[src/rtl/gray2rgb_pkg.sv]
// Shared types and constants for the grayscale-to-RGB Avalon-ST expander.
// Optional length checking is enabled by defining GRAY2RGB_LENGTH_CHECK_EN.
package gray2rgb_pkg;

    typedef enum logic {
        ST_IDLE   = 1'b0,
        ST_PACKET = 1'b1
    } state_t;

    typedef struct packed {
        logic [7:0] gray;
        logic       sop;
        logic       eop;
    } beat_t;

    localparam int BEAT_W = $bits(beat_t);

    localparam int R_LSB = 0;
    localparam int G_LSB = 8;
    localparam int B_LSB = 16;

    function automatic logic [23:0] expand_gray(input logic [7:0] gray);
        logic [23:0] rgb;
        rgb               = '0;
        rgb[R_LSB +: 8]   = gray;
        rgb[G_LSB +: 8]   = gray;
        rgb[B_LSB +: 8]   = gray;
        return rgb;
    endfunction

endpackage

[src/rtl/avalon_st_skid_buffer.sv]
// Generic 2-entry Avalon-ST skid buffer: output register plus one overflow
// register, with sink_ready driven straight from a flop.
module avalon_st_skid_buffer #(
    parameter int WIDTH = 8
) (
    input  logic             clk,
    input  logic             rst,
    input  logic [WIDTH-1:0] sink_data,
    input  logic             sink_valid,
    output logic             sink_ready,
    output logic [WIDTH-1:0] source_data,
    output logic             source_valid,
    input  logic             source_ready
);

    logic [WIDTH-1:0] out_q;
    logic [WIDTH-1:0] ovf_q;
    logic             out_valid_q;
    logic             ovf_valid_q;
    logic             ready_q;
    logic             sink_xfer;
    logic             out_free;
    logic             ovf_valid_d;

    assign sink_xfer = sink_valid & ready_q;
    assign out_free  = ~out_valid_q | source_ready;

    // The overflow entry only fills when the output register is held by a stall.
    always_comb begin
        ovf_valid_d = out_free ? 1'b0 : (ovf_valid_q | sink_xfer);
    end

    always_ff @(posedge clk or posedge rst) begin
        if (rst) begin
            // NOTE: the data registers are reset too, so the source bus reads 0 during reset.
            out_q       <= '0;
            ovf_q       <= '0;
            out_valid_q <= 1'b0;
            ovf_valid_q <= 1'b0;
            ready_q     <= 1'b0;
        end else begin
            if (out_free) begin
                if (ovf_valid_q) begin
                    out_q       <= ovf_q;
                    out_valid_q <= 1'b1;
                end else begin
                    out_valid_q <= sink_xfer;
                    if (sink_xfer) out_q <= sink_data;
                end
            end else if (sink_xfer) begin
                ovf_q <= sink_data;
            end
            ovf_valid_q <= ovf_valid_d;
            ready_q     <= ~ovf_valid_d;
        end
    end

    assign sink_ready   = ready_q;
    assign source_data  = out_q;
    assign source_valid = out_valid_q;

endmodule

[src/rtl/gray2rgb_avalon_streaming.sv]
// Avalon-ST 8-bit gray to 24-bit RGB expander with framing enforcement and
// sticky errors; GRAY2RGB_LENGTH_CHECK_EN adds the packet-length check.
module gray2rgb_avalon_streaming
    import gray2rgb_pkg::*;
#(
    parameter int FRAME_PIXELS = 307200,
    parameter int CNT_W        = 19
) (
    input  logic        csi_clock_reset_clk,
    input  logic        csi_clock_reset_reset,
    input  logic [7:0]  asi_sink1_data,
    input  logic        asi_sink1_startofpacket,
    input  logic        asi_sink1_endofpacket,
    input  logic        asi_sink1_valid,
    output logic        asi_sink1_ready,
    input  logic        aso_source1_ready,
    output logic [23:0] aso_source1_data,
    output logic        aso_source1_startofpacket,
    output logic        aso_source1_endofpacket,
    output logic        aso_source1_valid,
    input  logic        coe_error_clear,
    output logic        coe_framing_error,
    output logic        coe_length_error,
    output logic        coe_frame_done
);

    if ((64'd1 << CNT_W) <= 64'(FRAME_PIXELS)) begin : g_cnt_w_check
        $error("CNT_W is too narrow to count FRAME_PIXELS");
    end

    state_t           state_q, state_d;
    logic [CNT_W-1:0] cnt_q, cnt_d, cnt_inc;
    logic             sink_xfer;
    logic             fwd;
    logic             framing_set;
    logic             framing_q;
    beat_t            sink_beat;
    beat_t            src_beat;

    assign sink_xfer = asi_sink1_valid & asi_sink1_ready;
    // In a packet every beat goes through; outside one only an SOP may start a new one.
    assign fwd       = (state_q == ST_PACKET) | asi_sink1_startofpacket;
    assign cnt_inc   = (cnt_q == '1) ? cnt_q : cnt_q + 1'b1;

    always_comb begin
        // NOTE: every output of this block gets a default first, so no latch is inferred.
        state_d     = state_q;
        cnt_d       = cnt_q;
        framing_set = 1'b0;
        if (sink_xfer) begin
            if (asi_sink1_startofpacket) begin
                framing_set = (state_q == ST_PACKET);
                cnt_d       = CNT_W'(1);
                state_d     = asi_sink1_endofpacket ? ST_IDLE : ST_PACKET;
            end else if (state_q == ST_PACKET) begin
                cnt_d   = cnt_inc;
                state_d = asi_sink1_endofpacket ? ST_IDLE : ST_PACKET;
            end else begin
                framing_set = 1'b1;
            end
        end
    end

    always_ff @(posedge csi_clock_reset_clk or posedge csi_clock_reset_reset) begin
        if (csi_clock_reset_reset) begin
            state_q   <= ST_IDLE;
            cnt_q     <= '0;
            framing_q <= 1'b0;
        end else begin
            state_q   <= state_d;
            cnt_q     <= cnt_d;
            framing_q <= framing_set | (framing_q & ~coe_error_clear);
        end
    end

`ifdef GRAY2RGB_LENGTH_CHECK_EN
    localparam logic [CNT_W-1:0] FRAME_CNT = CNT_W'(FRAME_PIXELS);
    logic length_set;
    logic length_q;

    // cnt_d already includes the beat being accepted; an in-packet SOP truncates the old packet.
    always_comb begin
        length_set = 1'b0;
        if (sink_xfer) begin
            if (state_q == ST_PACKET && asi_sink1_startofpacket)
                length_set = 1'b1;
            else if (fwd && asi_sink1_endofpacket)
                length_set = (cnt_d != FRAME_CNT);
        end
    end

    always_ff @(posedge csi_clock_reset_clk or posedge csi_clock_reset_reset) begin
        if (csi_clock_reset_reset) length_q <= 1'b0;
        else                       length_q <= length_set | (length_q & ~coe_error_clear);
    end

    assign coe_length_error = length_q;
`else
    assign coe_length_error = 1'b0;
`endif

    assign sink_beat = '{gray: asi_sink1_data,
                         sop:  asi_sink1_startofpacket,
                         eop:  asi_sink1_endofpacket};

    avalon_st_skid_buffer #(
        .WIDTH (BEAT_W)
    ) u_skid (
        .clk          (csi_clock_reset_clk),
        .rst          (csi_clock_reset_reset),
        .sink_data    (sink_beat),
        .sink_valid   (asi_sink1_valid & fwd),
        .sink_ready   (asi_sink1_ready),
        .source_data  (src_beat),
        .source_valid (aso_source1_valid),
        .source_ready (aso_source1_ready)
    );

    assign aso_source1_data          = expand_gray(src_beat.gray);
    assign aso_source1_startofpacket = src_beat.sop;
    assign aso_source1_endofpacket   = src_beat.eop;
    assign coe_framing_error         = framing_q;
    assign coe_frame_done            = aso_source1_valid & aso_source1_ready & src_beat.eop;

endmodule
[config.mk]
export PLATFORM = ihp-sg13g2
export DESIGN_NAME = gray2rgb_avalon_streaming
export DESIGN_NICKNAME = d
export VERILOG_FILES = /design/src/rtl/gray2rgb_pkg.sv /design/src/rtl/avalon_st_skid_buffer.sv /design/src/rtl/gray2rgb_avalon_streaming.sv
export SDC_FILE = /design/constraint.sdc
export NUM_CORES = 1
export LEC_CHECK = 0
export BUFFER_PORTS_ARGS = -buffer_cell sg13g2_buf_2
export CAP_MARGIN = 25
export CORE_MARGIN = 22
export CORE_UTILIZATION = 40
export DETAILED_ROUTE_END_ITERATION = 8
export PLACE_DENSITY = 0.7
export SYNTH_ARGS = -nofsm -noshare
export SYNTH_HDL_FRONTEND = slang
export SYNTH_SLANG_ARGS = --single-unit
[constraint.sdc]
create_clock -name csi_clock_reset_clk -period 0.9 [get_ports csi_clock_reset_clk]
set_input_delay 0.18 -clock csi_clock_reset_clk [delete_from_list [all_inputs] [get_ports csi_clock_reset_clk]]
set_output_delay 0.18 -clock csi_clock_reset_clk [all_outputs]
set_load 0.05 [all_outputs]
==> results_dict.tcl, run 1 <==
set metrics [dict create \
    outcome "finished clean" \
    hold_ws_ns 0.142 \
    cts_hold_buf 0 \
    rr_worst_depth 4 \
    synthesis.instances 129 \
    hold_violations 0 \
    dieArea_mm2 0.0146 \
    hold_path_depth 2 \
    fmax_ghz 1.19 \
    htreeDepth 2 \
    gr-usage-all-layers_pct 4.44 \
    drt-total-wl_mm 4.65 \
    worst-setup-path-type "register to output pin" \
    maxCapViolCount 0 \
    via_count 990 \
    setup_ws_ns 0.0569 \
    rows 20 \
    finish.utilization_pct 49.4 \
    dp_hpwl_mm 3.89 \
    startpoint_type "register" \
    relSlewSlack_pct 91.9 \
    placed_area_mm2 0.00273 \
    antenna_left 0 \
    wl_per_cell_um 26.4 \
    yosysUniqueCellTypes 21 \
    syn_nets 144 \
    p_per_area_mw_per_mm2 1610 \
    fin_crit_sh_pct 93.7 \
    ys_seq_area_share_pct 52.1 \
    drc_errors 0 \
    initial_core_util_pct 40.7 \
    worstPathMaxFanout 4 \
    critPathBufInv 1 \
    yosysTopAreaCell "dfrbpq_1" \
    area_growth_pct 21.4 \
    design.portCount 46 \
    synth_area_mm2 0.00235 \
    synth_area_per_cell_um2 18.2 \
    core-area_mm2 0.00577 \
    ys_seq_elements 25 \
    io_buffers 44 \
    fp.dieH_um 121 \
    tightest_slew_ns 0.203 \
    ys_top_cells_by_area "dfrbpq_1 52%, mux2_1 15%, nor2_1 9.3%, a221oi_1 6.2%, buf_1 5.9%" \
    avgViaCountPerCell 5.63 \
    grt_max_degree 9 \
    rsz0062_at_grt "no" \
    clock_path_buffers 2 \
    gr-total-overflow 0 \
    fanout_violations 0 \
    grt_pass1_wl_mm 6.83 \
    slew_viol_final 0 \
    ir_drop_uv 8260 \
    crit_path_top_delay_cell "dfrbpq_1" \
    diodes 0 \
    required_ns 0.72 \
    critPathMaxStageDelay_ns 0.22 \
    period_needed_ns 0.843 \
    root_buffer "buf_4" \
    skew_ns 0.00577 \
    cts_buffers 5 \
    antenna_found_initial 0 \
    nets 190 \
    postCtsSetupBuffers 0 \
    power.leakage_uw 0.195 \
    drive_above_1_share_pct 38.1 \
    design_area_mm2 0.00285 \
    cts.clk_slew.worst_paths_ns 0.05 \
    critPathCaptureType "output pin" \
    path_delay_family "flip-flops" \
    synth.top_cell.area_share_pct 52.1 \
    cp.depth 2 \
    critPathArrivalTime_ns 0.66 \
    crit_chain "and3_1, buf_4" \
    cts_tree "done" \
    dieWidth_um 121 \
    dp_slack_ns -0.00905 \
    min_path_type "input pin to register" \
    yosys_warnings 1 \
    first_iter_violations 39 \
    clock-sinks 25 \
    grt_pass1_vias 1000 \
    firstDrtPassIters 4 \
    place_congestion 0.504 \
    n_fill_cell 361 \
    clock_latency_ns 0.19 \
    finalSetupViolCount 0 \
    tapCellCount 0 \
]
[cell usage after synthesis (all sizes together)]
| master | n |
|---|---|
| nor2 | 31 |
| dfrbpq | 25 |
| buf | 24 |
| mux2 | 20 |
| a221oi | 10 |
| nand2b | 4 |
| a21oi | 2 |
| and2 | 2 |
| inv | 2 |
| nand2 | 2 |
| o21ai | 2 |
| and3 | 1 |
| nor2b | 1 |
| nor3 | 1 |
| tielo | 1 |
| xor2 | 1 |
[kinds of logic (layout without fill, tap and decap cells)]
group	after synthesis	in the layout	synth area share [%]
AND/OR/NAND/NOR	42	42	14.4
buffers and inverters	26	73	9.34
flip-flops	25	25	52.1
multiplexers	20	20	15.4
AO/OA/AOI/OAI	14	14	7.72
other	1	1	0.309
XOR/XNOR	1	1	0.618
[where the power goes]
| group | switching, uW | internal [uW] | total, uW |
|---|---|---|---|
| combinational | 1270 | 608 | 1880 |
| sequential | 219 | 2040 | 2260 |
| clock | 242 | 215 | 458 |
[flip-flops by register name (all words and copies together), names as in the netlist]
signal	count
u_skid.ovf_q	10
state_q	1
u_skid.source_valid	1
u_skid.ovf_valid_q	1
u_skid.source_data	10
u_skid.sink_ready	1
coe_framing_error	1
[cell usage in the layout, fill, tap and decap left out]
master	netlist	final
a21oi_1	2	2
nor2_2	1	2
buf_4	2	7
tielo	1	1
nand2b_1	4	4
dfrbpq_1	25	22
xor2_1	1	1
and2_1	2	2
dfrbpq_2	0	3
nor2b_2	0	1
buf_8	1	3
buf_1	19	9
mux2_1	20	20
nand2_1	1	1
and3_1	1	1
buf_2	2	49
nand2_2	1	1
o21ai_1	2	2
nor3_2	1	1
inv_1	2	5
a221oi_1	10	10
nor2_1	30	29
[per-layer routing]
metal / global-route usage, % / part of all wire [%] / wire, um
Metal2: 12.5 / 59 / 2730
Metal3: 6.15 / 40 / 1860
Metal4: 0 / 1.4 / 63
Metal5: 0 / 0 / 0
[final cells by class]
| type | count | area [um2] | share of cell area (%) |
|---|---|---|---|
| clock inverter | 3 | 16.3 | 0.573 |
| clock buffer | 5 | 72.6 | 2.54 |
| sequential | 25 | 1230 | 43.1 |
| inverter | 2 | 10.9 | 0.382 |
| tie | 1 | 7.26 | 0.254 |
| timing repair buffer | 63 | 610 | 21.4 |
| multi-input combinational | 77 | 905 | 31.7 |
[final timing paths]
path | startpoint | to | slack, ns
max in group asynchronous | csi_clock_reset_reset | u_skid.source_data[7] | 0.37
hold reg to reg | coe_framing_error | coe_framing_error | 0.31
min in group asynchronous | csi_clock_reset_reset | state_q | 0.25
setup reg to reg | u_skid.source_valid | u_skid.ovf_q[0] | 0.06
setup / recovery | u_skid.source_data[0] | coe_frame_done | 0.06
hold / removal | asi_sink1_endofpacket | state_q | 0.14
[metrics by stage]
stage / setup TNS (ns) / total power, uW / cells
after floorplan: 0 / 3670 / 129
after global placement: 0 / 4130 / 168
after detailed placement: -0.0142 / 4170 / 168
after CTS: 0 / 4620 / 176
after global routing: 0 / 4790 / 176
final: 0 / 4600 / 176
[repair_timing]
action	4_1_cts	5_1_grt
endpoints found under the hold margin	0	0
gates resized for setup	0	6
endpoints found under the setup margin	0	10
Power figures use the tool's default switching activity.
==> run 2, diff against run 1 <==
--- a/config.mk
+++ b/config.mk
@@ -8,9 +8,10 @@
 export BUFFER_PORTS_ARGS = -buffer_cell sg13g2_buf_2
 export CAP_MARGIN = 25
 export CORE_MARGIN = 22
-export CORE_UTILIZATION = 40
+export CORE_UTILIZATION = 45
+export CTS_CLUSTER_DIAMETER = 50
 export DETAILED_ROUTE_END_ITERATION = 8
-export PLACE_DENSITY = 0.7
+export PLACE_DENSITY = 0.77
 export SYNTH_ARGS = -nofsm -noshare
 export SYNTH_HDL_FRONTEND = slang
 export SYNTH_SLANG_ARGS = --single-unit
==> run 2 against run 1 <==
Net effect: combinational power is essentially flat; critical path type unchanged; sequential share of layout area shrank 0.41 points; sequential power is essentially flat; fmax grew 0.23%; clock skew shrank 0.0035 ns; largest cell class unchanged; flip-flop and latch count is the same; global-route usage grew 0.43 points; highest routed layer unchanged; clock-buffer cell count is the same; register-to-register slack is essentially flat; critical path depth is the same; core utilization grew 9.3 points.
==> results_dict.tcl, run 2 (synthesis results as in run 1) <==
set metrics [dict create \
    p_per_area_mw_per_mm2 1600 \
    dieWidth_um 116 \
    hold_violations 0 \
    first_iter_violations 44 \
    wl_metal3_mm 1.86 \
    tapCellCount 0 \
    drt-total-wl_mm 4.66 \
    critPathMaxStageDelay_ns 0.22 \
    root_buffer "buf_4" \
    crit_chain "and3_1, buf_4" \
    design.portCount 46 \
    avgViaCountPerCell 5.68 \
    area_growth_pct 22.5 \
    ir_drop_uv 12600 \
    final_common_cell "buf_2" \
    post_cts_resized 0 \
    grt_max_degree 9 \
    maxCapViolCount 0 \
    regToRegStartpoint "state_q" \
    dp_hpwl_mm 3.86 \
    gr-usage-all-layers_pct 4.87 \
    routedLengthmetal2_mm 2.69 \
    clock-sinks 25 \
    cts_hold_buf 0 \
    rsz0062_at_grt "no" \
    crit_path_top_delay_cell "dfrbpq_1" \
    cts_buffers 5 \
    fmax_ghz 1.19 \
    rows 18 \
    critPathCaptureType "output pin" \
    cts_tree "done" \
    hold_path_depth 2 \
    wl_metal4_um 108 \
    via_count 994 \
    critPathArrivalTime_ns 0.66 \
    worstReg2RegEnd "u_skid.source_data[5]" \
    startpoint_type "register" \
    place_congestion 0.538 \
    hold_end "state_q" \
    tightest_slew_ns 0.255 \
    cts.clk_slew.worst_paths_ns 0.05 \
    drc_errors 0 \
    hold_ws_ns 0.145 \
    antenna_left 0 \
    skew_ns 0.00223 \
    antenna_found_initial 0 \
    hp-start "asi_sink1_endofpacket" \
    dieArea_mm2 0.0135 \
    worst-setup-path-type "register to output pin" \
    fp.dieH_um 116 \
    slew_viol_final 0 \
    required_ns 0.72 \
    drive_above_1_share_pct 38.3 \
    dp_slack_ns -0.0377 \
    outcome "finished clean" \
    relSlewSlack_pct 89.8 \
    wl_per_cell_um 26.6 \
    grt_pass1_wl_mm 7.30 \
    min_path_type "input pin to register" \
    worstPathMaxFanout 4 \
    mostFrequentLayoutCells "47 x buf_2, 30 x nor2_1, 22 x dfrbpq_1, 20 x mux2_1, 10 x a221oi_1" \
    gr-total-overflow 0 \
    period_needed_ns 0.841 \
    finalSetupViolCount 0 \
    placed_area_mm2 0.00277 \
    clock_latency_ns 0.19 \
    r2r_slack_ns 0.07 \
    diodes 0 \
    grt_pass1_vias 1084 \
    fanout_violations 0 \
    nets 189 \
    design_area_mm2 0.00288 \
    setup_ws_ns 0.0588 \
    htreeDepth 2 \
    n_fill_cell 257 \
    io_buffers 44 \
    core-area_mm2 0.00490 \
    firstDrtPassIters 4 \
    initial_core_util_pct 48.0 \
    postCtsSetupBuffers 0 \
    fin_crit_sh_pct 93.5 \
    power.leakage_uw 0.147 \
    rr_worst_depth 4 \
    clock_path_buffers 2 \
]
-- run 2: power by group --
group | total (uW) | internal, uW | switching [uW]
clock network | 453 | 215 | 238
registers | 2260 | 2040 | 214
logic | 1890 | 611 | 1280
total | 4600 | 2870 | 1740
-- run 2: through the flow --
stage                     util (%)  TNS [ns]  total power, uW  instances
after floorplan                  -         0             3670        129
after global placement        56.5         0             4130        167
after detailed placement      56.5    -0.184             4180        167
after CTS                     58.3         0             4630        175
after global routing          58.8         0             4810        175
final                         58.8         0             4600        175
-- run 2: critical path, delay by kind of cell, from the launching register on --
kind	cells	cell delay, ns
simple gates	1	0.13
flops	1	0.22
buf+inv	1	0.12
-- run 2: routing by layer --
layer   up-vias  part of all wire, %  GRT usage, %
Metal1      534                    -             -
Metal2      449                   58          13.3
Metal3       11                   40          7.03
Metal4        0                  2.3             0
Metal5        -                    0             0
-- run 2: worst max path at each step --
stage	startpoint	to	slack, ns	cells after the start
finish	u_skid.source_data[0]	coe_frame_done	0.06	2
CTS	u_skid.source_data[0]	coe_frame_done	0.03	2
global route	u_skid.source_valid	u_skid.source_data[2]	0.003	5
global placement	aso_source1_ready	u_skid.source_data[3]	0.01	6
floorplan	u_skid.sink_ready	u_skid.source_data[0]	0.03	4
detailed placement	aso_source1_ready	u_skid.source_data[5]	-0.04	6
-- run 2: area by class of cell --
| cell class | count | area [um2] | area share (%) |
|---|---|---|---|
| clock buffer | 5 | 72.6 | 2.52 |
| clock inverter | 3 | 16.3 | 0.567 |
| inverter | 2 | 10.9 | 0.378 |
| multi-input combinational | 77 | 904 | 31.4 |
| sequential | 25 | 1230 | 42.7 |
| tie | 1 | 7.26 | 0.252 |
| timing repair buffer | 62 | 639 | 22.2 |
==> run 3, diff against run 2 <==
==> constraint.sdc (replaced) <==
create_clock -name csi_clock_reset_clk -period 1.1 [get_ports csi_clock_reset_clk]
set_input_delay 0.22 -clock csi_clock_reset_clk [delete_from_list [all_inputs] [get_ports csi_clock_reset_clk]]
set_output_delay 0.22 -clock csi_clock_reset_clk [all_outputs]
set_load 0.05 [all_outputs]
==> run 3 against run 2 <==
Net effect: clock skew barely moved; clock-buffer cell count unchanged; largest power group unchanged; critical endpoint is now u_skid.source_data[4]; via count up 1.0%; total power decreased by 19%; routed wire length is 2.6% lower; highest routed layer unchanged; flip-flop and latch count unchanged.
==> results_dict.tcl, run 3 (synthesis results as in run 1) <==
set metrics [dict create \
    antenna_left 0 \
    power.leakage_uw 0.153 \
    cts.clk_slew.worst_paths_ns 0.05 \
    crit_start "u_skid.sink_ready" \
    skew_ns 0.00264 \
    diodes 0 \
    nets 185 \
    dp_hpwl_mm 3.69 \
    core-area_mm2 0.00490 \
    final_common_cell "buf_2" \
    dieArea_mm2 0.0135 \
    clock_latency_ns 0.19 \
    finalPower_uw 3720 \
    setup_ws_ns 0.183 \
    htreeDepth 2 \
    grt_pass1_vias 1075 \
    cts_tree "done" \
    mostFrequentLayoutCells "46 x buf_2, 30 x nor2_1, 25 x dfrbpq_1, 20 x mux2_1" \
    finalSetupViolCount 0 \
    grt_pass1_wl_mm 7.19 \
    post_cts_resized 0 \
    gr-usage-all-layers_pct 4.84 \
    cts_hold_buf 0 \
    metal3_usage_pct 7.34 \
    hold_end "state_q" \
    dieWidth_um 116 \
    outcome "finished clean" \
    r2r_slack_ns 0.18 \
    tapCellCount 0 \
    wl_per_cell_um 26.5 \
    fmax_ghz 1.09 \
    rows 18 \
    hold_path_depth 2 \
    clock-sinks 25 \
    area_growth_pct 17.8 \
    root_buffer "buf_4" \
    firstDrtPassIters 4 \
    critPathCaptureType "register" \
    slew_viol_final 0 \
    rr_worst_depth 4 \
    grtUsagemetal2_pct 12.7 \
    worstReg2RegEnd "u_skid.source_data[4]" \
    io_buffers 44 \
    design.portCount 46 \
    antenna_found_initial 0 \
    fanout_violations 0 \
    hold_violations 0 \
    period_needed_ns 0.917 \
    fin_crit_sh_pct 83.4 \
    avgViaCountPerCell 5.87 \
    first_iter_violations 40 \
    ir_drop_uv 4160 \
    busiest_layer "Metal2" \
    drc_errors 0 \
    place_congestion 0.520 \
    grt_max_degree 9 \
    postCtsSetupBuffers 0 \
    tightest_slew_ns 0.225 \
    critPathArrivalTime_ns 0.97 \
    initial_core_util_pct 48.0 \
    relSlewSlack_pct 91.0 \
    finalSetupTns_ns 0 \
    hp-start "asi_sink1_endofpacket" \
    p_per_area_mw_per_mm2 1340 \
    fp.dieH_um 116 \
    gr-total-overflow 0 \
    worst-setup-path-type "register to register" \
    via_count 1004 \
    globalRoutemetal4Util_pct 0 \
    startpoint_type "register" \
    drive_above_1_share_pct 32.7 \
    rsz0062_at_grt "no" \
    cts_buffers 5 \
    regToRegStartpoint "u_skid.sink_ready" \
    clock_path_buffers 2 \
    maxCapViolCount 0 \
    worstPathMaxFanout 8 \
    min_path_type "input pin to register" \
    drt-total-wl_mm 4.54 \
    dp_slack_ns 0.0849 \
    required_ns 1.15 \
]
==> run 3: changes by cell type in the layout (fill, tap and decap cells not counted), moves of 3 or more <==
cell      change
buf_8         -3
buf_1         +3
dfrbpq_1      +3
dfrbpq_2      -3
buf_4         -3
==> run 3: where the power goes <==
group	internal, uW	switching (uW)
combinational	476	1030
sequential	1670	174
clock	176	193
==> run 3: worst max-delay path: stages (launching register included) <==
cell and delay [ns]:
dfrbpq_1 0.21, and2_1 0.13, nand2b_1 0.10, buf_1 0.17
a221oi_1 0.17
==> run 3: per-layer routing <==
| metal | up-vias | routed length, um |
|---|---|---|
| Metal1 | 525 | - |
| Metal2 | 468 | 2570 |
| Metal3 | 11 | 1920 |
| Metal4 | 0 | 46 |
| Metal5 | - | 0 |
==> run 3: through the flow <==
step | instances | util (%) | hold WS, ns | instance area, um2
after detailed placement | 163 | 54.7 | 0.282 | 2680
after CTS | 171 | 56.5 | 0.178 | 2770
after global routing | 171 | 56.5 | 0.174 | 2770
after floorplan | 129 | - | 0.292 | 2350
final | 171 | 56.5 | 0.181 | 2770
after global placement | 163 | 54.7 | 0.278 | 2680
==> run 3: cell type report <==
type                            count  area (um2)
Fill cell                         256        2130
Clock buffer                        5        72.6
Sequential cell                    25        1220
Timing Repair Buffer               58         537
Clock inverter                      3        16.3
Inverter                            2        10.9
Multi-Input combinational cell     77         898
Tie cell                            1        7.26
==> run 3: worst max-delay path by stage <==
stage	slack (ns)	cells past startpoint	endpoint
2_1_floorplan	0.14	4	u_skid.source_data[0]
6_report	0.18	4	u_skid.source_data[4]
4_1_cts	0.17	4	u_skid.source_data[4]
3_3_place_gp	0.12	5	u_skid.ovf_q[3]
5_1_grt	0.09	4	u_skid.source_data[7]
3_5_place_dp	0.08	5	u_skid.ovf_q[5]
